`config.mk`:
```
export PLATFORM = asap7
export DESIGN_NAME = seg7_capture_flat
export DESIGN_NICKNAME = d
export VERILOG_FILES = /design/src/rtl/seg7_capture_if.sv /design/src/rtl/seg7_capture.sv /design/src/flat_wrapper.sv
export SDC_FILE = /design/constraint.sdc
export NUM_CORES = 1
export LEC_CHECK = 0
export ABC_CLOCK_PERIOD_IN_PS = 720
export CAP_MARGIN = 20
export CELL_PAD_IN_SITES_DETAIL_PLACEMENT = 1
export CELL_PAD_IN_SITES_GLOBAL_PLACEMENT = 1
export CORE_MARGIN = 1.2
export CORE_UTILIZATION = 54
export CORNER = TC
export DETAILED_ROUTE_END_ITERATION = 8
export DONT_BUFFER_PORTS = 1
export MAX_ROUTING_LAYER = M5
export PLACE_DENSITY = 0.93
export SYNTH_ARGS = -nofsm -noshare
export SYNTH_HDL_FRONTEND = slang
export SYNTH_SLANG_ARGS = --single-unit
export TNS_END_PERCENT = 30
```
`constraint.sdc`:
```
# times in ps, capacitances in fF
create_clock -name clk -period 720 [get_ports clk]
set_clock_uncertainty 10 [all_clocks]
set_input_delay 144 -clock clk [delete_from_list [all_inputs] [get_ports clk]]
set_output_delay 144 -clock clk [all_outputs]
set_load 2 [all_outputs]
```
`src/rtl/seg7_capture_if.sv`:
```
// Report channel for seg7_capture: valid/ready handshake carrying one decoded display snapshot.
interface seg7_capture_if;
   logic        out_valid;
   logic        out_ready;
   logic [23:0] out_value;
   logic [5:0]  out_blank;
   logic [5:0]  out_error;

   modport master (
      output out_valid,
      output out_value,
      output out_blank,
      output out_error,
      input  out_ready
   );

   modport slave (
      input  out_valid,
      input  out_value,
      input  out_blank,
      input  out_error,
      output out_ready
   );
endinterface

```
`src/rtl/seg7_capture.sv`:
```
// seg7_capture: samples six 7-segment digit outputs, decodes them to hex nibbles and
// reports each new value over a valid/ready handshake once it has been stable for
// STABLE_CYCLES samples. Define SEG7_CAPTURE_ACTIVE_LOW_EN for active-low segments.
module seg7_capture #(
   parameter int unsigned STABLE_CYCLES = 4,
   parameter int unsigned CNT_W         = 16
) (
   input  logic             clk,
   input  logic             reset,
   input  logic [6:0]       seg7_0,
   input  logic [6:0]       seg7_1,
   input  logic [6:0]       seg7_2,
   input  logic [6:0]       seg7_3,
   input  logic [6:0]       seg7_4,
   input  logic [6:0]       seg7_5,
   seg7_capture_if.master   rpt,
   output logic [CNT_W-1:0] report_count
);

   localparam logic [7:0] StableMax = 8'(STABLE_CYCLES - 1);

   typedef enum logic [0:0] {StIdle, StPending} state_e;

   // Returns {error, blank, nibble} for one active-high gfedcba pattern.
   function automatic logic [5:0] decode_digit(input logic [6:0] pat);
      logic [5:0] r;
      r = 6'b000000;
      case (pat)
         7'h3F:   r = 6'h00;
         7'h06:   r = 6'h01;
         7'h5B:   r = 6'h02;
         7'h4F:   r = 6'h03;
         7'h66:   r = 6'h04;
         7'h6D:   r = 6'h05;
         7'h7D:   r = 6'h06;
         7'h07:   r = 6'h07;
         7'h7F:   r = 6'h08;
         7'h6F:   r = 6'h09;
         7'h77:   r = 6'h0A;
         7'h7C:   r = 6'h0B;
         7'h39:   r = 6'h0C;
         7'h5E:   r = 6'h0D;
         7'h79:   r = 6'h0E;
         7'h71:   r = 6'h0F;
         7'h00:   r = 6'b010000;
         default: r = 6'b100000;
      endcase
      return r;
   endfunction

   logic [41:0] raw_vec;
   logic [41:0] in_vec;
   logic [41:0] s_q;
   logic [7:0]  cnt_q, cnt_d;
   logic        stable;

   logic [23:0] cand_value;
   logic [5:0]  cand_blank;
   logic [5:0]  cand_error;
   logic [35:0] cand;

   state_e      state_q, state_d;
   logic        valid_q, valid_d;
   logic [23:0] value_q, value_d;
   logic [5:0]  blank_q, blank_d;
   logic [5:0]  error_q, error_d;
   logic [35:0] last_q, last_d;
   logic        last_none_q, last_none_d;
   logic [CNT_W-1:0] count_q, count_d;

   assign raw_vec = {seg7_5, seg7_4, seg7_3, seg7_2, seg7_1, seg7_0};

`ifdef SEG7_CAPTURE_ACTIVE_LOW_EN
   assign in_vec = ~raw_vec;
`else
   assign in_vec = raw_vec;
`endif

   // Stability counter: restarts whenever the incoming value differs from the sample.
   always_comb begin
      cnt_d = cnt_q;
      if (in_vec != s_q) begin
         cnt_d = 8'd0;
      end else if (cnt_q != StableMax) begin
         cnt_d = cnt_q + 8'd1;
      end
   end

   assign stable = (cnt_q == StableMax);

   // Decode the sampled display into the report candidate.
   always_comb begin
      logic [5:0] d;
      d          = 6'b000000;
      cand_value = 24'h000000;
      cand_blank = 6'b000000;
      cand_error = 6'b000000;
      for (int k = 0; k < 6; k++) begin
         d                  = decode_digit(s_q[7*k +: 7]);
         cand_value[4*k +: 4] = d[3:0];
         cand_blank[k]        = d[4];
         cand_error[k]        = d[5];
      end
   end

   assign cand = {cand_value, cand_blank, cand_error};

   // Report FSM next-state: IDLE launches a new report, PENDING waits for acceptance.
   always_comb begin
      state_d     = state_q;
      valid_d     = valid_q;
      value_d     = value_q;
      blank_d     = blank_q;
      error_d     = error_q;
      last_d      = last_q;
      last_none_d = last_none_q;
      count_d     = count_q;
      unique case (state_q)
         StIdle: begin
            if (stable && (last_none_q || (cand != last_q))) begin
               value_d = cand_value;
               blank_d = cand_blank;
               error_d = cand_error;
               valid_d = 1'b1;
               state_d = StPending;
            end
         end
         StPending: begin
            // Payload is frozen here; display changes are re-evaluated after acceptance.
            if (rpt.out_ready) begin
               last_d      = {value_q, blank_q, error_q};
               last_none_d = 1'b0;
               count_d     = count_q + 1'b1;
               valid_d     = 1'b0;
               state_d     = StIdle;
            end
         end
      endcase
   end

   // State registers with synchronous active-high reset.
   always_ff @(posedge clk) begin
      if (reset) begin
         s_q         <= '0;
         cnt_q       <= 8'd0;
         state_q     <= StIdle;
         valid_q     <= 1'b0;
         value_q     <= '0;
         blank_q     <= '0;
         error_q     <= '0;
         last_q      <= '0;
         last_none_q <= 1'b1;
         count_q     <= '0;
      end else begin
         s_q         <= in_vec;
         cnt_q       <= cnt_d;
         state_q     <= state_d;
         valid_q     <= valid_d;
         value_q     <= value_d;
         blank_q     <= blank_d;
         error_q     <= error_d;
         last_q      <= last_d;
         last_none_q <= last_none_d;
         count_q     <= count_d;
      end
   end

   assign rpt.out_valid = valid_q;
   assign rpt.out_value = value_q;
   assign rpt.out_blank = blank_q;
   assign rpt.out_error = error_q;
   assign report_count  = count_q;

endmodule

```
`src/flat_wrapper.sv`:
```
// flat-port wrapper written by rule: the top's interface ports become plain ports
module seg7_capture_flat 
#(
   parameter int unsigned STABLE_CYCLES = 4,
   parameter int unsigned CNT_W         = 16
)
  (clk, reset, seg7_0, seg7_1, seg7_2, seg7_3, seg7_4, seg7_5, report_count, rpt_out_valid, rpt_out_value, rpt_out_blank, rpt_out_error, rpt_out_ready);
  seg7_capture_if rpt_i ();
  input  logic clk;
  input  logic reset;
  input  logic [6:0] seg7_0;
  input  logic [6:0] seg7_1;
  input  logic [6:0] seg7_2;
  input  logic [6:0] seg7_3;
  input  logic [6:0] seg7_4;
  input  logic [6:0] seg7_5;
  output logic [CNT_W-1:0] report_count;
  output wire logic [$bits(rpt_i.out_valid)-1:0] rpt_out_valid;
  output wire logic [$bits(rpt_i.out_value)-1:0] rpt_out_value;
  output wire logic [$bits(rpt_i.out_blank)-1:0] rpt_out_blank;
  output wire logic [$bits(rpt_i.out_error)-1:0] rpt_out_error;
  input wire logic [$bits(rpt_i.out_ready)-1:0] rpt_out_ready;
  assign rpt_out_valid = rpt_i.out_valid;
  assign rpt_out_value = rpt_i.out_value;
  assign rpt_out_blank = rpt_i.out_blank;
  assign rpt_out_error = rpt_i.out_error;
  assign rpt_i.out_ready = rpt_out_ready;
  seg7_capture #(.STABLE_CYCLES(STABLE_CYCLES), .CNT_W(CNT_W)) u_core (.clk(clk), .reset(reset), .seg7_0(seg7_0), .seg7_1(seg7_1), .seg7_2(seg7_2), .seg7_3(seg7_3), .seg7_4(seg7_4), .seg7_5(seg7_5), .rpt(rpt_i), .report_count(report_count));
endmodule
```
## Word-level counts from Yosys, hierarchy flattened

Cells that the tools add are included.

- Word-level logic and storage cells: 139
- Bits of input ports: 45
- Latch bits: 0
- Output and inout bits: 53
- Memory bits (read-only): 0
- RAM bits: 0
- Memories kept: 0
- Register bits after elaboration: 141

- Shift-type cells: 0
- Mux-type cells: 12
- Multiply operators: 0
- Order comparisons: 0
- Reductions and logical operators: 12
- Add/subtract/negate cells: 2
- Divide/modulo/power cells: 0
- Equal/unequal tests: 102
- Bitwise logic cells: 1

Operators with widths:

| kind | number |
|---|---|
| 6-bit case mux with 17 select lines | 6 |
| 7-bit equality test (second input constant) | 72 |
| 7-bit by 3-bit equality test with 1-bit output (second input constant) | 12 |
| 7-bit by 6-bit equality test with 1-bit output (second input constant) | 12 |
| 7-bit zero test | 6 |
| 42-bit != test | 1 |
| 36-bit != test | 1 |
| 16-bit by 1-bit adder with 16-bit output (second input constant) | 1 |
| 8-bit by 1-bit adder with 8-bit output (second input constant) | 1 |
| 8-bit by 2-bit equality test with 1-bit output (second input constant) | 1 |
| 8-bit by 2-bit != test with 1-bit output (second input constant) | 1 |
| 2-bit AND reduction | 3 |
| 1-bit 2-to-1 mux | 4 |
| 1-bit case mux with 2 select lines | 2 |
| 2-bit by 1-bit != test with 1-bit output (second input constant) | 1 |
| 2-bit != test (second input constant) | 1 |
| 2-bit OR reduction | 1 |
| 1-bit logical AND | 1 |
| 1-bit logical OR | 1 |
| 1-bit inverter | 1 |

## Logic depth before layout (Yosys ltp)

Gate-level depths: netlist of run 1.

- Word-level depth: 7
- Depth in mapped cells: 13
- Depth with buffers taken out: 10

## Worst setup path before layout of run 1

Ideal clock, no wire load.

- Path kind: input port to flip-flop
- Start: input port rpt_out_ready
- End: register u_core.count_q[15] (netlist: u_core.report_count[15])
- Library setup time: 17.3 ps
- Arrival time: 478.4 ps
- Buffers on the path: 0
- Slack: 214.4 ps
- Cell stages on the path: 9
- Cell sequence: NAND2x1 -> OR4x1 -> OR5x1 -> OR3x1 -> OR4x1 -> OR3x1 -> OR2x2 -> XNOR2x2 -> AND2x2

- Longest elaborated chain between the ends: 1

Ends and longest elaborated chain:

| item | line | source |
|---|---|---|
| start, declared | flat_wrapper.sv:22 | `input wire logic [$bits(rpt_i.out_ready)-1:0] rpt_out_ready;` |
| 2-bit AND reduction (no line) | n/a |  |
| end signal, assigned | seg7_capture.sv:164 | `count_q <= count_d;` |
| end, declared | seg7_capture.sv:69 | `logic [CNT_W-1:0] count_q, count_d;` |

No other way between the ends.
A chain may end at the register's enable or synchronous reset.

## Worst setup path in the final report of run 1

- Start: register u_core.s_q[11]
- End: register u_core.value_q[22] (netlist: u_core.rpt.out_value[22])

- Longest elaborated chain between the ends: 6

Ends and longest elaborated chain:

| item | line | source |
|---|---|---|
| start, declared | seg7_capture.sv:53 | `logic [41:0] s_q;` |
| start signal, assigned | seg7_capture.sv:155 | `s_q <= in_vec;` |
| 7-bit equality test, or another cell as far along | seg7_capture.sv:28 | `case (pat)` |
| 6-bit case mux with 17 select lines * | seg7_capture.sv:28 |  |
| 36-bit != test * | seg7_capture.sv:120 | `if (stable && (last_none_q \|\| (cand != last_q))) begin` |
| 1-bit logical OR * | seg7_capture.sv:120 |  |
| 1-bit logical AND * | seg7_capture.sv:120 |  |
| 2-bit AND reduction (no line) * | n/a |  |
| end signal, assigned | seg7_capture.sv:159 | `value_q <= value_d;` |
| end, declared | seg7_capture.sv:64 | `logic [23:0] value_q, value_d;` |

Mark *: on every way between the ends. The rest lies on a longest branch, timed or not.

==> metrics.log, run 1 <==
INFO  metric result_of_the_run = completed
INFO  metric cp_max_fo = 33
INFO  metric overall_die_area = 306 um^2
INFO  metric layout.cells.most_common_list = DFFHQNx1_ASAP7_75t_R, INVx1_ASAP7_75t_R, NAND2x1_ASAP7_75t_R, OA211x2_ASAP7_75t_R, AND2x2_ASAP7_75t_R
INFO  metric grt.total_usage = 14.7%
INFO  metric grt_overflow = 0
INFO  metric critical_path.most_common_cell = AND5x1_ASAP7_75t_R
INFO  metric timing.critical_path.max_delay_family = compound AO/OA/AOI/OAI gates
INFO  metric multiInputGateArea = 71.6 um^2
INFO  metric power_density_over_cell_area = 4220 mW/mm^2
INFO  metric hpwlAfterDp = 2.11 mm
INFO  metric postRouteAntennaNets = 0
INFO  metric timing.critical_path.cells = NOR2x1 > AO21x1 > AO32x1 > OR3x1 > XOR2x2 > AND5x1 > AND5x1 > AO31x2 > INVx2 > OA211x2
INFO  metric drt_first_pass_iters = 4
INFO  metric path_class = reg -> reg
INFO  metric worstPathArrival = 656 ps
INFO  metric hold_class = in -> reg
INFO  metric critPathRequiredTime = 785 ps
INFO  metric peakVddDrop = 1430 uV
INFO  metric rows = 55
INFO  metric maxCapViolations = 0
INFO  metric drt-initial-drc-count = 216
INFO  metric cts_tree = done
INFO  metric crit_path_top_delay_cell = DFFHQNx1_ASAP7_75t_R
INFO  metric total_power = 0.536 mW
INFO  metric yosys_most_used_dff = DFFHQNx1_ASAP7_75t_R
INFO  metric clock_path_buffers = 2
INFO  metric path_clk_slew = 17 ps
INFO  metric finalWirelength = 2.87 mm
INFO  metric end_kind = flop
INFO  metric postCtsSetupRepairBufs = 0
INFO  metric detail_route.drc_violations = 0
INFO  metric hold_viol = 0
INFO  metric grt_pass1_wl = 4.41 mm
INFO  metric post_cts_resized = 0
INFO  metric worst_slew_pin_slew = 259 ps
INFO  metric area.growth.synth_to_final = 2.91%
INFO  metric layout_min_cycle_time = 591 ps
INFO  metric synthesis.nets = 1045
INFO  metric share_of_the_clock_period_used_by_the_worst_path = 82.1%
INFO  metric clock_sink_count = 141
INFO  metric num_vias = 8829
INFO  metric ys_seq_area_share = 33.4%
INFO  metric final_layout_setup_total_negative_slack = 0 ps
INFO  metric fin_nets = 995
INFO  metric m4WireLength = 317 um
INFO  metric m3WireLength = 1.40 mm
INFO  metric max_stage_delay = 107 ps
INFO  metric grt_start_max_net_pins = 95
INFO  metric floorplan.die.height = 17.5 um
INFO  metric post_cts_hold_buffer_count = 0
INFO  metric p_leak = 121 nW
INFO  metric num-fill-cells = 1587
INFO  metric cp_num_buf_inv = 1
INFO  metric yosysUniqueCellTypes = 38
INFO  metric routability_congestion_estimate_from_global_placement = 0.675
INFO  metric clock_tree.htree_level_count = 4
INFO  metric report.final.slew_viol_count = 0
INFO  metric clockRootBuffer = BUFx4_ASAP7_75t_R
INFO  metric post_drt_wl_per_cell = 2.68 um
INFO  metric timing.critical_path.from_type = flop
INFO  metric rsz0062_at_grt = no
INFO  metric initial_core_util = 55.3%
INFO  metric drt-vias-per-instance = 8.23
INFO  metric placed_cells_incl_taps = 1041
INFO  metric inserted_clock_buffers = 17
INFO  metric clock.fmax = 1690 MHz
INFO  metric insertion_delay = 86 ps
INFO  metric yosys_warnings = 1
INFO  metric worst_slew_margin_rel = 19.1%
INFO  metric async_set_or_reset_flop_fraction_in_the_synthesized_netlist = 0%
INFO  metric ys_ff_latch = 141
INFO  metric num_antenna_cells = 0
INFO  metric hold-worst-slack = 50.5 ps
INFO  metric grt_pass1_vias = 8232
INFO  metric final_layout_size_suffix_gt1_share = 31.2%
INFO  metric sequential_cell_area = 41.1 um^2
INFO  metric io_pins = 98
INFO  metric port_buffers = 0
INFO  metric synth_area = 123 um^2
INFO  metric stdcell_count = 1073
INFO  metric die-width = 17.5 um
INFO  metric setup_violations = 0
INFO  metric design.core.area = 223 um^2
INFO  metric final_util = 56.9%
INFO  metric drt-m2-wl = 1.07 mm
INFO  metric final_common_cell = DFFHQNx1_ASAP7_75t_R
INFO  metric synth_cells = 1000
INFO  metric postSynthAreaPerCell = 0.123 um^2
stage by stage:
stage / worst slack (ps) / cell area [um^2]
after floorplan: 214 / 123
after global placement: 151 / 121
after detailed placement: 147 / 121
after CTS: 134 / 127
after global routing: 116 / 127
final: 129 / 127
cells in the mapped netlist (4+ instances only):
library cell | count | share of area, %
AND2x2_ASAP7_75t_R | 65 | 4.6
AND3x1_ASAP7_75t_R | 50 | 3.5
AND4x1_ASAP7_75t_R | 22 | 1.8
AND5x1_ASAP7_75t_R | 17 | 1.6
AO21x1_ASAP7_75t_R | 36 | 2.6
AO221x1_ASAP7_75t_R | 4 | 0.47
AO22x1_ASAP7_75t_R | 5 | 0.53
AO32x1_ASAP7_75t_R | 7 | 0.66
AOI21x1_ASAP7_75t_R | 16 | 1.5
BUFx2_ASAP7_75t_R | 57 | 3.4
BUFx3_ASAP7_75t_R | 12 | 0.85
DFFHQNx1_ASAP7_75t_R | 141 | 33
INVx1_ASAP7_75t_R | 111 | 3.9
NAND2x1_ASAP7_75t_R | 79 | 5.6
NAND3x1_ASAP7_75t_R | 5 | 0.65
NOR2x1_ASAP7_75t_R | 36 | 2.6
OA211x2_ASAP7_75t_R | 66 | 6.2
OA21x2_ASAP7_75t_R | 15 | 1.2
OAI21x1_ASAP7_75t_R | 10 | 0.95
OAI22x1_ASAP7_75t_R | 7 | 0.83
OR2x2_ASAP7_75t_R | 45 | 3.2
OR3x1_ASAP7_75t_R | 54 | 3.8
OR4x1_ASAP7_75t_R | 35 | 2.9
OR5x1_ASAP7_75t_R | 19 | 1.8
XNOR2x2_ASAP7_75t_R | 35 | 4.6
XOR2x2_ASAP7_75t_R | 29 | 3.8
worst register-to-register path: stages, from the launching register on:
cell and delay (ps):
DFFHQNx1_ASAP7_75t_R 107, NOR2x1_ASAP7_75t_R 47, AO21x1_ASAP7_75t_R 29, AO32x1_ASAP7_75t_R 30
OR3x1_ASAP7_75t_R 36, XOR2x2_ASAP7_75t_R 37, AND5x1_ASAP7_75t_R 42, AND5x1_ASAP7_75t_R 44
AO31x2_ASAP7_75t_R 62, INVx2_ASAP7_75t_R 76, OA211x2_ASAP7_75t_R 62
per-layer routing:
layer	track usage [%]	vias to the layer above	share of wire, %
M7	-	-	0
M3	22.8	587	49
M2	25.7	4816	37
M5	2.78	0	3.1
M1	-	3344	-
M6	-	0	0
M4	3.75	82	11
path summary, 6_finish.rpt:
kind                            depth (start not counted)                  endpoint  slack (ps)          startpoint
worst max-delay path                                   10  u_core.rpt.out_value[22]         129      u_core.s_q[11]
worst min-delay path                                    1            u_core.s_q[35]          51           seg7_5[0]
worst max register to register                         10  u_core.rpt.out_value[22]         129      u_core.s_q[11]
worst min register to register                          2        u_core.last_none_q          58  u_core.last_none_q
sequential cells by signal (all words and copies together) (netlist names):
| register | cells |
|---|---|
| u_core.last_none_q | 1 |
| u_core.rpt.out_value | 24 |
| u_core.report_count | 16 |
| u_core.cnt_q | 8 |
| u_core.s_q | 42 |
| u_core.rpt.out_blank | 6 |
| u_core.state_q | 1 |
| u_core.rpt.out_error | 6 |
| u_core.last_q | 36 |
| u_core.rpt.out_valid | 1 |
kinds of logic after synthesis:
logic type	count (synthesis)	synth area share [%]
AOI/OAI and AO/OA	176	16.5
xor gates and xnor gates	67	8.76
buffers and inverters	184	8.50
DFF	141	33.4
and+or+nand+nor	432	32.8
where the power goes:
| part | internal (mW) | switching [mW] |
|---|---|---|
| sequential | 0.235 | 0.0124 |
| combinational | 0.0220 | 0.0193 |
| clock | 0.146 | 0.102 |
| total | 0.402 | 0.133 |
area by class of cell:
class | count | area share [%]
Clock buffer | 23 | 3.78
Inverter | 112 | 3.90
Multi-Input combinational cell | 675 | 56.5
Sequential cell | 141 | 32.4
Tap cell | 110 | 2.53
Clock inverter | 9 | 0.667
Timing Repair Buffer | 3 | 0.207
No activity file was read; power rests on OpenSTA's default activity.
==> inputs of run 2 (changes only) <==
--- a/config.mk
+++ b/config.mk
@@ -5,17 +5,18 @@
 export SDC_FILE = /design/constraint.sdc
 export NUM_CORES = 1
 export LEC_CHECK = 0
-export ABC_CLOCK_PERIOD_IN_PS = 720
+export ABC_AREA = 1
+export ABC_CLOCK_PERIOD_IN_PS = 590
 export CAP_MARGIN = 20
 export CELL_PAD_IN_SITES_DETAIL_PLACEMENT = 1
 export CELL_PAD_IN_SITES_GLOBAL_PLACEMENT = 1
 export CORE_MARGIN = 1.2
-export CORE_UTILIZATION = 54
+export CORE_UTILIZATION = 51
 export CORNER = TC
 export DETAILED_ROUTE_END_ITERATION = 8
 export DONT_BUFFER_PORTS = 1
 export MAX_ROUTING_LAYER = M5
-export PLACE_DENSITY = 0.93
+export PLACE_DENSITY = 0.89
 export SYNTH_ARGS = -nofsm -noshare
 export SYNTH_HDL_FRONTEND = slang
 export SYNTH_SLANG_ARGS = --single-unit
==> constraint.sdc (replaced) <==
# times in ps, capacitances in fF
create_clock -name clk -period 590 [get_ports clk]
set_clock_uncertainty 10 [all_clocks]
set_input_delay 118 -clock clk [delete_from_list [all_inputs] [get_ports clk]]
set_output_delay 118 -clock clk [all_outputs]
set_load 2 [all_outputs]
==> metrics.log, run 2 <==
INFO  metric overall_die_area = 416 um^2
INFO  metric end_kind = flop
INFO  metric total_power = 0.707 mW
INFO  metric r2r_start = u_core.s_q[20]
INFO  metric rrSetupSlack = 56 ps
INFO  metric ys_ff_latch = 141
INFO  metric report.final.slew_viol_count = 0
INFO  metric grt_overflow = 0
INFO  metric grt_pass1_vias = 10200
INFO  metric placement.setup.worst_slack = 82.3 ps
INFO  metric hold_class = in -> reg
INFO  metric critical_path.most_common_cell = NOR2x1_ASAP7_75t_R
INFO  metric postRouteAntennaNets = 0
INFO  metric drt-initial-drc-count = 138
INFO  metric io_pins = 98
INFO  metric initial_core_util = 51.8%
INFO  metric yosysUniqueCellTypes = 38
INFO  metric rows = 66
INFO  metric register_containing_the_most_flip_flops_in_the_final_layout = u_core.s_q
INFO  metric netlist.top_cell.by_area = DFFHQNx1_ASAP7_75t_R
INFO  metric hpwlAfterDp = 2.77 mm
INFO  metric num_antenna_cells = 0
INFO  metric clock_sink_count = 141
INFO  metric synthesis.nets = 1436
INFO  metric hold_depth = 1
INFO  metric peakVddDrop = 1760 uV
INFO  metric p_leak = 155 nW
INFO  metric grt.total_usage = 13.3%
INFO  metric clock_tree.htree_level_count = 4
INFO  metric layout.cells.most_common_list = NOR2x1_ASAP7_75t_R, NAND2x1_ASAP7_75t_R, INVx1_ASAP7_75t_R, DFFHQNx1_ASAP7_75t_R, NOR2x2_ASAP7_75t_R
INFO  metric detail_route.drc_violations = 0
INFO  metric largest_register_ff_count = 42
INFO  metric timing.critical_path.from_type = flop
INFO  metric timing.critical_path.max_delay_family = simple AND/OR/NAND/NOR gates
INFO  metric synthMostInstantiatedCell = NOR2x1_ASAP7_75t_R
INFO  metric cp_num_buf_inv = 2
INFO  metric post-route-cell-area = 169 um^2
INFO  metric yosys_most_used_dff = DFFHQNx1_ASAP7_75t_R
INFO  metric final_layout_size_suffix_gt1_share = 26.6%
INFO  metric max_stage_delay = 104 ps
INFO  metric worstRegToRegCells = 15
INFO  metric maxCapViolations = 0
INFO  metric clock.fmax = 1870 MHz
INFO  metric path_clk_slew = 18 ps
INFO  metric drt_first_pass_iters = 4
INFO  metric timing.critical_path.cells = INVx2 > NAND2x2 > NOR2x1 > NOR2x1 > AND2x2 > NAND3x1 > NAND2x1 > NOR2x1 > NAND2x1 > NOR2x1 > NAND3x1 > OAI21x1 > BUFx6f > AND2x4 > NOR2x2
INFO  metric power_density_over_cell_area = 4190 mW/mm^2
INFO  metric port_buffers = 0
INFO  metric path_class = reg -> reg
INFO  metric layout_setup_ws = 55.6 ps
INFO  metric critical_path.reg2reg.endpoint = u_core.rpt.out_value[18]
INFO  metric synth.top_cell.area_share = 24.9%
INFO  metric worst_slew_pin_slew = 178 ps
INFO  metric grt_pass1_wl = 5.35 mm
INFO  metric final_common_cell = NOR2x1_ASAP7_75t_R
INFO  metric crit_path_top_delay_cell = DFFHQNx1_ASAP7_75t_R
INFO  metric synth_area = 165 um^2
INFO  metric fin_nets = 1398
INFO  metric setup_violations = 0
INFO  metric design.core.area = 319 um^2
INFO  metric share_of_the_clock_period_used_by_the_worst_path = 90.6%
INFO  metric worstPathArrival = 595 ps
INFO  metric post_cts_hold_buffer_count = 0
INFO  metric rsz0062_at_grt = no
INFO  metric ys_seq_area_share = 24.9%
INFO  metric async_set_or_reset_flop_fraction_in_the_synthesized_netlist = 0%
INFO  metric inserted_clock_buffers = 17
INFO  metric floorplan.die.height = 20.4 um
INFO  metric num_vias = 10400
INFO  metric postSynthAreaPerCell = 0.119 um^2
INFO  metric stdcell_count = 1498
INFO  metric clockRootBuffer = BUFx4_ASAP7_75t_R
INFO  metric finalWirelength = 3.47 mm
INFO  metric area.growth.synth_to_final = 2.15%
INFO  metric postCtsSetupRepairBufs = 0
INFO  metric yosys_warnings = 1
INFO  metric placed_cells_incl_taps = 1465
INFO  metric clock_path_buffers = 2
INFO  metric worst_slew_margin_rel = 44.4%
INFO  metric grt_start_max_net_pins = 95
INFO  metric result_of_the_run = completed
INFO  metric min-delay-start = reset
INFO  metric hold_viol = 0
INFO  metric cts_tree = done
INFO  metric yosys-top-cells-area = DFFHQNx1_ASAP7_75t_R, NOR2x1_ASAP7_75t_R, NAND2x1_ASAP7_75t_R
INFO  metric post_cts_resized = 0
INFO  metric hold_path_end = u_core.s_q[16]
INFO  metric synth_cells = 1391
INFO  metric final_layout_setup_total_negative_slack = 0 ps
INFO  metric post_drt_wl_per_cell = 2.32 um
INFO  metric top_post_synthesis_cells_by_count = NOR2x1_ASAP7_75t_R, NAND2x1_ASAP7_75t_R, INVx1_ASAP7_75t_R
INFO  metric placedInstanceArea = 162 um^2
INFO  metric critPathRequiredTime = 650 ps
INFO  metric layout_min_cycle_time = 534 ps
INFO  metric routability_congestion_estimate_from_global_placement = 0.630
INFO  metric insertion_delay = 87 ps
INFO  metric die-width = 20.4 um
INFO  metric cp_max_fo = 74
INFO  metric drt-vias-per-instance = 6.97
-- run 2: final cells by class --
type | count | area (um^2)
fill | 2254 | 151
multi-input combinational | 976 | 106
sequential | 141 | 41.1
inverter | 212 | 10.0
clock buffer | 23 | 5.16
tap | 132 | 3.85
clock inverter | 9 | 1.40
timing repair buffer | 5 | 0.904
-- run 2: kinds of logic (layout without fill, tap and decap cells) --
| logic type | count (synthesis) | in the layout | share of synthesized area (%) |
|---|---|---|---|
| xor+xnor | 34 | 34 | 3.32 |
| buf+inv | 274 | 249 | 10.8 |
| simple gates | 730 | 730 | 46.3 |
| compound gates | 212 | 212 | 14.8 |
| flops | 141 | 141 | 24.9 |
-- run 2: per-layer routing --
metal  routed length, um  GRT usage, %  up-vias
M1                     -             -     4220
M7                     0             -        -
M6                     0             -        0
M2                  1340          21.9     5731
M5                   110          2.46        0
M3                  1800          22.3      393
M4                   212          2.66       91
-- run 2: power breakdown --
group / switching, mW / total (mW) / internal (mW) / leakage (nW)
clock: 0.133 / 0.328 / 0.195 / 9.12
sequential: 0.0142 / 0.300 / 0.286 / 31.2
combinational: 0.0480 / 0.0786 / 0.0305 / 115
-- run 2: worst max path at each step --
stage,cells past startpoint,slack (ps),startpoint,end
after floorplan,16,177,u_core.s_q[13],u_core.rpt.out_blank[1]
after CTS,15,78,u_core.s_q[20],u_core.rpt.out_error[5]
after detailed placement,15,82,u_core.s_q[20],u_core.rpt.out_error[5]
final,15,56,u_core.s_q[20],u_core.rpt.out_value[18]
after global placement,15,89,u_core.s_q[20],u_core.rpt.out_value[0]
after global routing,15,57,u_core.s_q[20],u_core.rpt.out_value[5]
-- run 2: per-stage QoR --
stage	util [%]	hold slack, ps
after global placement	50.7	46.8
final	52.9	17.1
after detailed placement	50.7	46.5
after floorplan	-	44.2
after CTS	52.7	14.9
after global routing	52.9	10.9
==> inputs of run 3 (changes only) <==
--- a/config.mk
+++ b/config.mk
@@ -6,7 +6,7 @@
 export NUM_CORES = 1
 export LEC_CHECK = 0
 export ABC_AREA = 1
-export ABC_CLOCK_PERIOD_IN_PS = 590
+export ABC_CLOCK_PERIOD_IN_PS = 610
 export CAP_MARGIN = 20
 export CELL_PAD_IN_SITES_DETAIL_PLACEMENT = 1
 export CELL_PAD_IN_SITES_GLOBAL_PLACEMENT = 1
@@ -15,6 +15,7 @@
 export CORNER = TC
 export DETAILED_ROUTE_END_ITERATION = 8
 export DONT_BUFFER_PORTS = 1
+export HOLD_SLACK_MARGIN = 12.0
 export MAX_ROUTING_LAYER = M5
 export PLACE_DENSITY = 0.89
 export SYNTH_ARGS = -nofsm -noshare
==> constraint.sdc (replaced) <==
# times in ps, capacitances in fF
create_clock -name clk -period 610 [get_ports clk]
set_clock_uncertainty 10 [all_clocks]
set_input_delay 122 -clock clk [delete_from_list [all_inputs] [get_ports clk]]
set_output_delay 122 -clock clk [all_outputs]
set_load 2 [all_outputs]
==> metrics.log, run 3 (synthesized netlist as in run 2, its figures left out) <==
INFO  metric drt_first_pass_iters = 4
INFO  metric rrSetupSlack = 93 ps
INFO  metric post-route-cell-area = 169 um^2
INFO  metric finalWirelength = 3.47 mm
INFO  metric hpwlAfterDp = 2.79 mm
INFO  metric globalRoute.busiestLayer = M3
INFO  metric setup_violations = 0
INFO  metric detail_route.drc_violations = 0
INFO  metric initial_core_util = 51.8%
INFO  metric floorplan.die.height = 20.4 um
INFO  metric register_containing_the_most_flip_flops_in_the_final_layout = u_core.s_q
INFO  metric clock_tree.htree_level_count = 4
INFO  metric inserted_clock_buffers = 17
INFO  metric hold_viol = 0
INFO  metric global_route.usage.m4 = 2.49%
INFO  metric cp_max_fo = 74
INFO  metric layout_min_cycle_time = 517 ps
INFO  metric grt.total_usage = 13.3%
INFO  metric clock_path_buffers = 2
INFO  metric worst_slew_margin_rel = 7.03%
INFO  metric critPathRequiredTime = 672 ps
INFO  metric grt_overflow = 0
INFO  metric postRouteAntennaNets = 0
INFO  metric num_antenna_cells = 0
INFO  metric cts_tree = done
INFO  metric rsz0062_at_grt = no
INFO  metric worstPathArrival = 579 ps
INFO  metric end_kind = flop
INFO  metric io_pins = 98
INFO  metric final_common_cell = NOR2x1_ASAP7_75t_R
INFO  metric insertion_delay = 88 ps
INFO  metric final_util = 52.8%
INFO  metric post_cts_hold_buffer_count = 0
INFO  metric report.final.slew_viol_count = 0
INFO  metric grtUsagem3 = 22.5%
INFO  metric hold_class = in -> reg
INFO  metric timing.critical_path.from_type = flop
INFO  metric peakVddDrop = 1660 uV
INFO  metric routability_congestion_estimate_from_global_placement = 0.630
INFO  metric drt-initial-drc-count = 185
INFO  metric final_layout_setup_total_negative_slack = 0 ps
INFO  metric path_class = reg -> reg
INFO  metric rows = 66
INFO  metric largest_register_ff_count = 42
INFO  metric m4WireLength = 212 um
INFO  metric overall_die_area = 416 um^2
INFO  metric result_of_the_run = completed
INFO  metric p_leak = 153 nW
INFO  metric drt-m2-wl = 1.32 mm
INFO  metric die-width = 20.4 um
INFO  metric grt_pass1_vias = 10200
INFO  metric final_layout_size_suffix_gt1_share = 26.5%
INFO  metric design.core.area = 319 um^2
INFO  metric share_of_the_clock_period_used_by_the_worst_path = 84.8%
INFO  metric layout.cells.most_common_list = NOR2x1_ASAP7_75t_R, NAND2x1_ASAP7_75t_R, INVx1_ASAP7_75t_R, DFFHQNx1_ASAP7_75t_R, NOR2x2_ASAP7_75t_R
INFO  metric fin_nets = 1397
INFO  metric drt-vias-per-instance = 7.00
INFO  metric post_drt_wl_per_cell = 2.32 um
INFO  metric power_density_over_cell_area = 3780 mW/mm^2
INFO  metric postCtsSetupRepairBufs = 0
INFO  metric grt.m2_usage = 21.7%
INFO  metric num_vias = 10500
INFO  metric area.growth.synth_to_final = 2.10%
INFO  metric path_clk_slew = 18 ps
INFO  metric post_cts_resized = 0
INFO  metric placedInstanceArea = 162 um^2
INFO  metric clock_sink_count = 141
INFO  metric grt_start_max_net_pins = 95
INFO  metric clock.fmax = 1930 MHz
INFO  metric clockRootBuffer = BUFx4_ASAP7_75t_R
INFO  metric grt_pass1_wl = 5.34 mm
INFO  metric m3WireLength = 1.81 mm
INFO  metric port_buffers = 0
INFO  metric worst_slew_pin_slew = 297 ps
INFO  metric maxCapViolations = 0
-- run 3: cell types whose count changed in the layout (fill, tap and decap cells not counted), sizes merged --
cell,change
CKINVDC,+7
BUF,-7
INV,-1
-- run 3: metal layers --
metal | share of wire [%] | vias up
M7 | 0 | -
M6 | 0 | 0
M5 | 3.4 | 0
M4 | 6.1 | 90
M3 | 52 | 362
M2 | 38 | 5807
M1 | - | 4218
-- run 3: layout make-up --
type | instances | area, um^2
flip-flops and latches | 141 | 41.1
multi-input cells | 976 | 106
repair buffers | 4 | 0.467
fillers | 2244 | 151
clock buffers | 17 | 3.37
inverters | 212 | 10.0
well taps | 132 | 3.85
clock inverters | 15 | 3.54
-- run 3: power by group --
| part | internal, mW | switching, mW |
|---|---|---|
| Combinational | 0.0301 | 0.0463 |
| Sequential | 0.276 | 0.0137 |
| Clock | 0.132 | 0.140 |
| Total | 0.439 | 0.200 |
-- run 3: stage by stage --
step / setup WS [ps] / hold slack [ps] / std cells / total power [mW]
after CTS: 101 / 17.5 / 1497 / 0.640
after detailed placement: 103 / 46.5 / 1465 / 0.375
after global routing: 78.7 / 17.1 / 1497 / 0.652
after global placement: 109 / 46.8 / 1465 / 0.374
after floorplan: 197 / 44.2 / 1391 / 0.374
final: 92.6 / 20.1 / 1497 / 0.639
-- run 3: path summary, 6_finish.rpt --
check / start / to / cells after the start
hold / removal: reset / u_core.s_q[16] / 1
hold reg to reg: u_core.rpt.out_blank[5] / u_core.last_q[11] / 1
setup reg to reg: u_core.s_q[20] / u_core.rpt.out_value[17] / 14
setup / recovery: u_core.s_q[20] / u_core.rpt.out_value[17] / 14
-- run 3: worst max-delay path: stages (launching register included) --
cell and delay (ps):
DFFHQNx1_ASAP7_75t_R 104, NOR3x1_ASAP7_75t_R 61, NAND2x1_ASAP7_75t_R 36, NAND2x2_ASAP7_75t_R 19
NOR2x1_ASAP7_75t_R 21, NAND2x1_ASAP7_75t_R 19, NOR2x1_ASAP7_75t_R 16, NOR2x1_ASAP7_75t_R 14
NAND2x1_ASAP7_75t_R 18, NOR3x1_ASAP7_75t_R 17, NAND3x1_ASAP7_75t_R 20, OAI21x1_ASAP7_75t_R 13
BUFx6f_ASAP7_75t_R 56, AND2x4_ASAP7_75t_R 45, NOR2x2_ASAP7_75t_R 10
